`src/rtl/ex_muldiv_unit.sv`:
```
// Iterative RV32M multiply/divide unit for the EX stage: radix-2 shift-add multiply,
// restoring divide, one-cycle sign fix-up, then a one-cycle done pulse.
module ex_muldiv_unit #(
    parameter int XLEN = 32,
    parameter int ITER = 32
) (
    input  logic            clk_i,
    input  logic            rst_i,
    input  logic            start_i,
    input  logic [2:0]      funct3_i,
    input  logic [XLEN-1:0] rs1_data_i,
    input  logic [XLEN-1:0] rs2_data_i,
    input  logic            flush_i,
    output logic            busy_o,
    output logic            stall_o,
    output logic            done_o,
    output logic [XLEN-1:0] result_o
);

    localparam int          W2        = 2 * XLEN;
    localparam logic [5:0]  LAST_STEP = 6'(ITER - 1);

    typedef enum logic [2:0] {
        ST_IDLE = 3'd0,
        ST_MUL  = 3'd1,
        ST_DIV  = 3'd2,
        ST_FIX  = 3'd3,
        ST_DONE = 3'd4
    } state_t;

    state_t            state_r, state_next_s;
    logic [2:0]        funct3_r;
    logic [XLEN-1:0]   opnd_r;
    logic [W2-1:0]     work_r;
    logic              neg_q_r, neg_r_r;
    logic [5:0]        cnt_r;
    logic              busy_r, done_r;
    logic [XLEN-1:0]   result_r;

    logic              accept_s, div_zero_s;
    logic              a_signed_s, b_signed_s, a_neg_s, b_neg_s;
    logic [XLEN-1:0]   a_mag_s, b_mag_s;
    logic [XLEN:0]     mul_sum_s, div_shift_s, div_diff_s;
    logic              div_ge_s;
    logic [XLEN-1:0]   div_rem_s;
    logic [W2-1:0]     prod_fix_s;
    logic [XLEN-1:0]   quo_fix_s, rem_fix_s, fix_result_s;

    function automatic logic [XLEN-1:0] neg_word(input logic [XLEN-1:0] v);
        return ~v + {{(XLEN-1){1'b0}}, 1'b1};
    endfunction

    function automatic logic [W2-1:0] neg_dword(input logic [W2-1:0] v);
        return ~v + {{(W2-1){1'b0}}, 1'b1};
    endfunction

    // Operand signedness: MULHSU treats only A as signed; funct3[0] marks unsigned divides.
    assign a_signed_s = funct3_i[2] ? ~funct3_i[0] : (funct3_i[1:0] != 2'b11);
    assign b_signed_s = funct3_i[2] ? ~funct3_i[0] : ~funct3_i[1];
    assign a_neg_s    = a_signed_s & rs1_data_i[XLEN-1];
    assign b_neg_s    = b_signed_s & rs2_data_i[XLEN-1];
    assign a_mag_s    = a_neg_s ? neg_word(rs1_data_i) : rs1_data_i;
    assign b_mag_s    = b_neg_s ? neg_word(rs2_data_i) : rs2_data_i;
    assign accept_s   = (state_r == ST_IDLE) & start_i & ~flush_i;
    assign div_zero_s = funct3_i[2] & (rs2_data_i == {XLEN{1'b0}});

    // work_r holds {partial product, multiplier} or {remainder, dividend/quotient}.
    assign mul_sum_s   = {1'b0, work_r[W2-1:XLEN]} + (work_r[0] ? {1'b0, opnd_r} : {(XLEN+1){1'b0}});
    assign div_shift_s = work_r[W2-1:XLEN-1];
    assign div_diff_s  = div_shift_s - {1'b0, opnd_r};
    assign div_ge_s    = (div_shift_s >= {1'b0, opnd_r});
    assign div_rem_s   = div_ge_s ? div_diff_s[XLEN-1:0] : div_shift_s[XLEN-1:0];

    assign prod_fix_s = neg_q_r ? neg_dword(work_r) : work_r;
    assign quo_fix_s  = neg_q_r ? neg_word(work_r[XLEN-1:0]) : work_r[XLEN-1:0];
    assign rem_fix_s  = neg_r_r ? neg_word(work_r[W2-1:XLEN]) : work_r[W2-1:XLEN];

    // Result select by operation
    always_comb begin
        fix_result_s = rem_fix_s;
        case (funct3_r)
            3'b000:                 fix_result_s = prod_fix_s[XLEN-1:0];
            3'b001, 3'b010, 3'b011: fix_result_s = prod_fix_s[W2-1:XLEN];
            3'b100, 3'b101:         fix_result_s = quo_fix_s;
            default:                fix_result_s = rem_fix_s;
        endcase
    end

    // Next-state logic
    always_comb begin
        state_next_s = state_r;
        case (state_r)
            ST_IDLE: begin
                if (!accept_s)        state_next_s = ST_IDLE;
                else if (div_zero_s)  state_next_s = ST_FIX;
                else if (funct3_i[2]) state_next_s = ST_DIV;
                else                  state_next_s = ST_MUL;
            end
            ST_MUL: begin
                if (flush_i)                 state_next_s = ST_IDLE;
                else if (cnt_r == LAST_STEP) state_next_s = ST_FIX;
                else                         state_next_s = ST_MUL;
            end
            ST_DIV: begin
                if (flush_i)                 state_next_s = ST_IDLE;
                else if (cnt_r == LAST_STEP) state_next_s = ST_FIX;
                else                         state_next_s = ST_DIV;
            end
            ST_FIX: begin
                if (flush_i) state_next_s = ST_IDLE;
                else         state_next_s = ST_DONE;
            end
            ST_DONE: state_next_s = ST_IDLE;
            default: state_next_s = ST_IDLE;
        endcase
    end

    // State register
    always_ff @(posedge clk_i or posedge rst_i) begin
        if (rst_i) state_r <= ST_IDLE;
        else       state_r <= state_next_s;
    end

    // Datapath, counters and registered status outputs
    always_ff @(posedge clk_i or posedge rst_i) begin
        if (rst_i) begin
            funct3_r <= 3'd0;
            opnd_r   <= {XLEN{1'b0}};
            work_r   <= {W2{1'b0}};
            neg_q_r  <= 1'b0;
            neg_r_r  <= 1'b0;
            cnt_r    <= 6'd0;
            busy_r   <= 1'b0;
            done_r   <= 1'b0;
            result_r <= {XLEN{1'b0}};
        end else begin
            busy_r <= (state_next_s == ST_MUL) | (state_next_s == ST_DIV) | (state_next_s == ST_FIX);
            done_r <= (state_next_s == ST_DONE);
            case (state_r)
                ST_IDLE: begin
                    if (accept_s) begin
                        funct3_r <= funct3_i;
                        cnt_r    <= 6'd0;
                        if (div_zero_s) begin
                            // Quotient all-ones, remainder is the raw dividend; no sign fix-up.
                            opnd_r  <= {XLEN{1'b0}};
                            work_r  <= {rs1_data_i, {XLEN{1'b1}}};
                            neg_q_r <= 1'b0;
                            neg_r_r <= 1'b0;
                        end else if (funct3_i[2]) begin
                            opnd_r  <= b_mag_s;
                            work_r  <= {{XLEN{1'b0}}, a_mag_s};
                            neg_q_r <= a_neg_s ^ b_neg_s;
                            neg_r_r <= a_neg_s;
                        end else begin
                            opnd_r  <= a_mag_s;
                            work_r  <= {{XLEN{1'b0}}, b_mag_s};
                            neg_q_r <= a_neg_s ^ b_neg_s;
                            neg_r_r <= a_neg_s;
                        end
                    end
                end
                ST_MUL: begin
                    work_r <= {mul_sum_s, work_r[XLEN-1:1]};
                    cnt_r  <= cnt_r + 6'd1;
                end
                ST_DIV: begin
                    work_r <= {div_rem_s, work_r[XLEN-2:0], div_ge_s};
                    cnt_r  <= cnt_r + 6'd1;
                end
                ST_FIX: begin
                    if (!flush_i) result_r <= fix_result_s;
                end
                default: ;
            endcase
        end
    end

    assign busy_o   = busy_r;
    assign done_o   = done_r;
    assign result_o = result_r;
    assign stall_o  = busy_r | accept_s;

endmodule

```
`config.mk`:
```
export PLATFORM = ihp-sg13g2
export DESIGN_NAME = ex_muldiv_unit
export DESIGN_NICKNAME = d
export VERILOG_FILES = /design/src/rtl/ex_muldiv_unit.sv
export SDC_FILE = /design/constraint.sdc
export NUM_CORES = 1
export LEC_CHECK = 0
export BUFFER_PORTS_ARGS = -buffer_cell sg13g2_buf_2
export CORE_MARGIN = 35
export CORE_UTILIZATION = 50
export CTS_CLUSTER_DIAMETER = 30
export DETAILED_ROUTE_END_ITERATION = 16
export PLACE_DENSITY = 0.7
export SETUP_SLACK_MARGIN = 0.15
export SKIP_LAST_GASP = 1
export SLEW_MARGIN = 20
export SYNTH_ARGS = -nofsm -noshare
export SYNTH_HDL_FRONTEND = slang
export SYNTH_SLANG_ARGS = --single-unit
```
`constraint.sdc`:
```
create_clock -name clk_i -period 2.4 [get_ports clk_i]
set_input_delay 0 -clock clk_i [delete_from_list [all_inputs] [get_ports clk_i]]
set_output_delay 0 -clock clk_i [all_outputs]
set_load 0.01 [all_outputs]
```
-- Word level (Yosys, flattened, before mapping)
Cells that the tools add are included.
- bits of input ports: 71
- bits in registers: 144
- logic and storage cells: 92
- order comparisons: 1
- multiplexer cells: 29
- add/sub/neg operators: 8
- reductions and logical operators: 12
- eq/ne operators: 15
- bitwise logic cells: 17
- operator list (kind ; count):
    two-way mux 32 bit ; 9
    two-way mux 64 bit ; 3
    case mux 64 bit (3 select lines) ; 1
    adder 32 x 1 -> 32 bit, second input constant ; 4
    NOT 32 bit ; 4
    case mux 32 bit (3 select lines) ; 1
    adder 64 x 1 -> 64 bit, second input constant ; 1
    NOT 64 bit ; 1
    adder 32 x 32 -> 33 bit ; 1
    >= comparator 33 x 32 -> 1 bit ; 1
    logical NOT 32 bit ; 1
    subtractor 32 bit ; 1
    == test 3 x 2 -> 1 bit, second input constant ; 6
    two-way mux 2 bit ; 6
    case mux 3 bit (4 select lines) ; 1
    case mux 6 bit (2 select lines) ; 1
    == test 3 x 1 -> 1 bit, second input constant ; 3
    == test 3 bit, second input constant ; 3
    AND reduction 2 bit ; 4
    adder 6 x 1 -> 6 bit, second input constant ; 1
    == test 6 x 5 -> 1 bit, second input constant ; 1
    logical NOT 3 bit ; 2
    two-way mux 6 bit ; 1
    bitwise AND 1 bit ; 5
    other kinds (10) ; 20

-- Longest topological paths before layout
Gate-level depths: netlist of the first run.
- depth in word-level cells: 8
- mapped depth: 22
- mapped depth without buffers: 14

-- Worst setup path before layout of the first run
OpenSTA, ideal clock, no wires.
- kind: reg2reg
- from: register opnd_r[0]
- to: register work_r[0]
- slack: -0.133 ns
- setup time: 0.126 ns
- clock period less this slack: 2.533 ns
- stages on the path, launching flop included: 22
- arrival: 2.406 ns
- buffers on the path: 7
- path through: dfrbpq_1 > buf_8 > nor2b_2 > a221oi_1 > o21ai_1 > a21oi_2 > a221oi_1 > buf_2 > nand3_1 > a221oi_1 > nand3b_1 > buf_4 > a221oi_1 > buf_4 > a22oi_1 > buf_4 > nand3_1 > buf_4 > and2_2 > buf_8 > a221oi_1 > o21ai_1
- word-level cells in the longest chain between the ends: 2
- RTL lines (item ; RTL line ; source):
    start: declaration ; 33 ; logic [XLEN-1:0] opnd_r;
    start signal: assignment ; 128 ; opnd_r <= {XLEN{1'b0}};
    start signal: assignment ; 146 ; opnd_r <= {XLEN{1'b0}};
    start signal: assignment ; 151 ; opnd_r <= b_mag_s;
    >= comparator 33 x 32 -> 1 bit ; 71 ; assign div_ge_s = (div_shift_s >= {1'b0, opnd_r});
    case mux 64 bit (3 select lines) ; 139 ; case (state_r)
    end signal: assignment ; 147 ; work_r <= {rs1_data_i, {XLEN{1'b1}}};
    end signal: assignment ; 152 ; work_r <= {{XLEN{1'b0}}, a_mag_s};
    end signal: assignment ; 157 ; work_r <= {{XLEN{1'b0}}, b_mag_s};
    end: declaration ; 34 ; logic [W2-1:0] work_r;
Every way passes these cells.
A chain may end at the register's enable or synchronous reset.

-- Worst setup path in the final report of the first run
- from: register opnd_r[0]
- to: register work_r[34]
- word-level cells in the longest chain between the ends: 3
- elaborated cells on any way between the ends: 6
- those cells by class: 2 x add/sub; 1 x order compare; 3 x mux
- RTL lines (item ; RTL line ; source):
    subtractor 32 bit (tied with other cells) ; 70 ; assign div_diff_s = div_shift_s - {1'b0, opnd_r};
    two-way mux 32 bit / adder 32 x 32 -> 33 bit (equally long branches) ; 72, 68 ;
    case mux 64 bit (3 select lines) (*) ; 139 ;
Every way passes the cells marked *; elsewhere a longest branch is shown, timed or not.

==> metrics.txt, run 1 <==
Remaining DRCs 0; Routed WL between 80 and 90 mm; GRT Util Overall 11.9%; die area 0.0943 mm²; initial DRC count 1,731; Final Skew 0.00739 ns; Sw Pwr 0.00904 W; Setup CP Type register to register; HPWL Detailed 69.5 mm; Die Span Y between 300 and 400 µm; dominant cell type by area after synthesis dfrbpq_1; Final Power 0.0210 W; power per cell area 603 mW/mm²; Logic pwr share 59.8%; max-fanout violation count 1; Worst path slowest cell dfrbpq_1; Finished Cell Area about 0.035 mm²; maximum clock insertion buffer count 3; failing checks max-fanout violations, negative setup slack; antenna diode count 0; reg2reg path depth 33; RSZ-0062 raised after global routing yes; max incr delay on CP 0.18 ns; DP Worst Slack -0.402 ns; setup violators final 65; Clock Latency Late Sink 0.38 ns; CTS sink count 143; most frequent cell after synthesis o21ai_1; status finished, violations left; number of global-route vias before repair 18.1k; Layout Cells excl Fill around 2.9k; Max-Cap Viols 0; Synth Warn # 1; Synth area leaders dfrbpq_1 (25%), o21ai_1 (9.6%), xnor2_1 (9.1%), nand2_1 (7.0%), buf_1 (6.1%); worst hold stages 5; Worst-Margin Slew about 0.68 ns; Mean Syn Cell Area roughly 12 µm²; synth-to-layout area growth 24.1%; CORE AREA roughly 0.055 mm²; gr ovfl total 0; CTS tree built; final hold violations 0; Inserted Clock Buffers 49; Max FO, Critical Path 2; synth cell count leaders o21ai_1 (296), nand2_1 (271), buf_1 (236); via count 19.6k; Post-Syn Area 0.0281 mm²; Final GP Congestion around 0.54; Fill cells 2,831; H-tree levels 5; Peak VDD IR about 0.014 V; largest net degree at the start of global routing 17; syn_nets about 2.4k; post-place instance area 0.0307 mm²; starting density of the core 51.5%; Post-Place Cells about 2.6k; Ports around 110; crit-path most repeated cell buf_1; number of buffers added on ports ~110; worst path required time about 2.6 ns; Vias/cell 6.84; relative slew slack 72.8%; Yosys reg bits 143; Synth Flop Type dfrbpq_1; crit path launch type register; share of cells above drive strength 1 12.8%; clock share of power approximately 14%; register area share after synthesis 24.9%; initial antenna violation count 0; Mapped Cells ~2.3k; fin nets ~2.9k; post-route minimum period 2.94 ns; Critical Path End Type register; width of the die around 310 µm; Worst Slack Setup Final -0.539 ns; first-pass detailed-route iteration total 5; Tap Cells 0; Clock transition at path regs 0.03 ns; Worst Path Arrival 3.18 ns; Pins Over Slew Limit 0; CTS root buffer buf_8; Leakage between 1000 and 1500 nW; # rows about 60; Switching Fraction 43.0%; Flop pwr share 26.1%; Post-DRT Antenna Nets 0; HP Class primary input to register; max frequency 0.340 GHz; Setup TNS -13.35 ns; Synth top area share roughly a quarter; P_int approximately 0.012 W; first-pass GRT wire length 131 mm; final worst-path cycle share 122%; Avg WL per Cell between 30 and 40 µm; distinct cell type count of the synthesized netlist 37
worst max-delay path, delay by kind of cell, from the launching register on:
family                    cells  cell delay [ns]
buffers and inverters        27             1.99
and+or+nand+nor               2             0.25
xor gates and xnor gates      2             0.22
DFF                           1             0.18
AOI/OAI and AO/OA             2             0.15
placed cells by master (no fill, tap or decap), types with 6 or more instances in the layout:
cell	instances
a21o_1	28
a21oi_1	124
a21oi_2	25
a221oi_1	96
a22oi_1	71
and2_1	27
and4_1	6
buf_1	566
buf_16	22
buf_2	176
buf_4	17
buf_8	63
dfrbpq_1	132
dfrbpq_2	11
dlygate4sd3_1	37
inv_1	103
mux2_1	52
nand2_1	261
nand2_2	11
nand2b_1	48
nand3_1	83
nand3b_1	9
nand4_1	28
nor2_1	171
nor2_2	7
nor2b_1	28
nor3_1	45
nor3_2	9
nor4_1	12
nor4_2	15
o21ai_1	296
or2_1	23
or3_1	14
or4_1	14
xnor2_1	176
xor2_1	49
logic make-up (layout without fill, tap and decap cells):
logic type             Yosys count  after routing  share of synthesized area, %
multiplexers                    52             52                          3.36
AO/OA/AOI/OAI                  641            641                          23.4
XOR/XNOR                       225            225                          11.6
flip-flops                     143            143                          24.9
AND/OR/NAND/NOR                825            825                          25.4
buffers and inverters          405            986                          11.3
final timing paths:
kind	from	end	slack (ns)
max	opnd_r[0]$_DFFE_PP0P_	work_r[34]$_DFFE_PP0P_	-0.54
min	rs2_data_i[15]	opnd_r[15]$_DFFE_PP0P_	0.03
max reg2reg	opnd_r[0]$_DFFE_PP0P_	work_r[34]$_DFFE_PP0P_	-0.54
min reg2reg	result_o[15]$_DFFE_PP0P_	result_o[15]$_DFFE_PP0P_	0.28
max in group asynchronous	rst_i	work_r[55]$_DFFE_PP0P_	1.68
min in group asynchronous	rst_i	result_o[2]$_DFFE_PP0P_	0.13
what timing repair did:
action / 4_1_cts / 5_1_grt
setup endpoints to repair: 65 / 81
endpoints found under the hold margin: 38 / 0
setup buffers: 102 / 57
resized for setup: 87 / 58
hold buffers: 41 / 0
pin swaps: 91 / 97
stage by stage:
| step | hold slack (ns) | util, % |
|---|---|---|
| finish | 0.0297 | 63.9 |
| global route | 0.0115 | 63.9 |
| global placement | 0.229 | 56.3 |
| floorplan | 0.129 | - |
| detailed placement | 0.232 | 56.3 |
| CTS | 0.000611 | 62.7 |
metal layers:
layer	vias up	part of all wire [%]	GRT usage (%)	wire [µm]
Metal3	1410	42	18.6	38200
Metal1	9102	-	-	-
Metal2	9093	45	28.7	40400
Metal4	37	12	1.34	10900
Metal5	-	0.40	0.0617	356
state kept, by name, indices dropped and copies added (netlist names):
signal / count
neg_r_r: 1
opnd_r: 32
work_r: 64
state_r: 2
cnt_r: 6
done_o: 1
neg_q_r: 1
busy_o: 1
funct3_r: 3
result_o: 32
power by group through the flow:
stage	sequential, W	clock [W]	combinational (W)
2_1_floorplan	0.00496	0	0.00822
3_3_place_gp	0.00542	0	0.0109
3_5_place_dp	0.00544	0	0.0111
4_1_cts	0.00544	0.00295	0.0118
5_1_grt	0.00556	0.00307	0.0136
6_report	0.00548	0.00298	0.0126
cell type report:
type                            instances  area, µm²  area share (%)
Multi-Input combinational cell       1743      18200            52.3
Timing Repair Buffer                  832       7540            21.6
Sequential cell                       143       7030            20.1
Clock buffer                           49       1500            4.31
Inverter                               90        494            1.42
Clock inverter                         15       81.6           0.234
Power figures use the tool's default switching activity.
==> inputs of run 2 (changes only) <==
--- a/config.mk
+++ b/config.mk
@@ -11,6 +11,7 @@
 export CTS_CLUSTER_DIAMETER = 30
 export DETAILED_ROUTE_END_ITERATION = 16
 export PLACE_DENSITY = 0.7
+export REMOVE_ABC_BUFFERS = 1
 export SETUP_SLACK_MARGIN = 0.15
 export SKIP_LAST_GASP = 1
 export SLEW_MARGIN = 20
==> run 2 against run 1 <==
- critical endpoint is now work_r[57]$_DFFE_PP0P_
- sequential share of layout area about the same
- via count shrank 2.0%
- clock-buffer cell count is the same
- combinational power about the same
- the run still ends with max-fanout violations, negative setup slack unresolved
- maximum frequency decreased by 1.1%
- flip-flop and latch count did not move
- highest routed layer unchanged
- first-iteration DRC count rose by 8.1%
- cell count is 1.0% lower
- design area hardly changed
- worst hold slack lost 0.0035 ns
- register-to-register slack worse by 0.03 ns
- core utilization barely moved
==> metrics.txt, run 2 (synthesized netlist as in run 1, its figures left out) <==
status finished, violations left; failing checks max-fanout violations, negative setup slack; worst hold slack 0.0263 ns; Final Power 0.0210 W; width of the die 307 µm; most common library cell in the layout ignoring fill and taps buf_1; GRT Util Overall between 10% and 20%; CTS root buffer buf_8; share of cells above drive strength 1 12.0%; HP Class primary input to register; HPWL Detailed 71.1 mm; Max-Cap Viols 0; CTS tree built; Final Skew 0.00849 ns; Worst Path Arrival 3.21 ns; Worst-Margin Slew between 0.5 and 0.6 ns; Final GP Congestion 0.552; Clock transition at path regs 0.03 ns; setup violators final 64; crit path launch type register; initial antenna violation count 0; Worst Slack Setup Final -0.570 ns; Ports 106; CORE AREA 0.0546 mm²; number of global-route vias before repair 18.1k; relative slew slack 78.4%; antenna diode count 0; Leakage 1460 nW; post-route minimum period just under 3 ns; DP Worst Slack -0.456 ns; maximum clock insertion buffer count 3; Post-DRT Antenna Nets 0; Max FO, Critical Path 3; CTS sink count 143; via count 19.3k; Layout Cells excl Fill 2,842; Post-Place Cells ~2.6k; Inserted Clock Buffers 49; Avg WL per Cell 31.9 µm; RSZ-0062 raised after global routing yes; final worst-path cycle share 124%; power per cell area 603 mW/mm²; Clock Latency Late Sink about 0.38 ns; Routed WL 90.6 mm; Die Span Y slightly above 300 µm; # rows 61; Final Util 63.9%; Remaining DRCs 0; Setup CP Type register to register; max-fanout violation count 1; Fill cells 2,883; number of buffers added on ports 105; first-pass detailed-route iteration total 5; Tap Cells 0; max reg flops 64; H-tree levels 5; synth-to-layout area growth 24.0%; worst path required time 2.64 ns; starting density of the core between 50% and 60%; most frequent cells in the layout buf_1 (519), o21ai_1 (296), nand2_1 (267), xnor2_1 (176), nor2_1 (173); largest net degree at the start of global routing 17; register with the most flip-flops work_r; Pins Over Slew Limit 0; final hold violations 0; die area 0.0943 mm²; Vias/cell 6.77; first-pass GRT wire length roughly 130 mm; fin nets 2,900; initial DRC count 1,871; max frequency 0.337 GHz; Peak VDD IR approximately 0.02 V; gr ovfl total 0; Critical Path End Type register
run 2: cell count changes in the layout (fill, tap and decap cells not counted), sizes merged:
cell         previous run  this run
buf                   844       797
dlygate4sd3            37        54
run 2: path summary, 6_finish.rpt:
| check | end | slack (ns) | start | cells after the start |
|---|---|---|---|---|
| worst max register to register | work_r[57]$_DFFE_PP0P_ | -0.57 | opnd_r[0]$_DFFE_PP0P_ | 27 |
| worst min register to register | result_o[0]$_DFFE_PP0P_ | 0.28 | result_o[0]$_DFFE_PP0P_ | 2 |
| worst min-delay path | opnd_r[0]$_DFFE_PP0P_ | 0.03 | rs2_data_i[0] | 5 |
| worst max-delay path | work_r[57]$_DFFE_PP0P_ | -0.57 | opnd_r[0]$_DFFE_PP0P_ | 27 |
| max in group asynchronous | work_r[23]$_DFFE_PP0P_ | 1.51 | rst_i | 4 |
| min in group asynchronous | opnd_r[2]$_DFFE_PP0P_ | 0.29 | rst_i | 3 |
run 2: power by group:
part	switching (W)	internal, W
Sequential	0.000749	0.00474
Combinational	0.00734	0.00520
Clock	0.000996	0.00200
run 2: per-layer routing:
layer / wire length, µm / GRT usage, %
Metal5: 866 / 0.323
Metal4: 9950 / 1.50
Metal3: 40800 / 19.7
Metal2: 39000 / 27.7
run 2: worst max-delay path, stage by stage (launching register included):
cell,delay (ns)
dfrbpq_1,0.19
nor2b_2,0.12
a221oi_1,0.08
buf_2,0.12
o21ai_1,0.20
a21oi_2,0.15
a221oi_1,0.20
buf_4,0.15
nand3_1,0.15
buf_2,0.13
buf_1,0.07
buf_1,0.07
buf_1,0.07
buf_1,0.06
buf_1,0.06
buf_1,0.07
buf_1,0.06
buf_2,0.07
buf_1,0.07
buf_1,0.06
buf_1,0.06
buf_1,0.06
buf_1,0.07
nand2_2,0.03
xor2_1,0.12
nand3_1,0.11
mux2_1,0.14
a221oi_1,0.09
run 2: final cells by class:
type	count	area, µm²	area share [%]
multi-input combinational	1743	18100	52.0
timing repair buffer	802	7650	21.9
sequential	143	7020	20.1
clock buffer	49	1500	4.32
inverter	90	490	1.41
clock inverter	15	81.6	0.234
run 2: metrics by stage:
| step | setup TNS [ns] | cell area [µm²] |
|---|---|---|
| after global placement | -15.56 | 30800 |
| after global routing | -24.26 | 34900 |
| final | -15.06 | 34900 |
| after CTS | -6.56 | 34200 |
| after detailed placement | -22.29 | 30800 |
| after floorplan | -178.74 | 25400 |
run 2: what timing repair did:
item	in CTS	in global routing
endpoints found under the setup margin	82	96
hold buffers	54	0
setup buffers	59	39
pin swaps	85	64
endpoints found under the hold margin	57	0
resized for setup	74	41
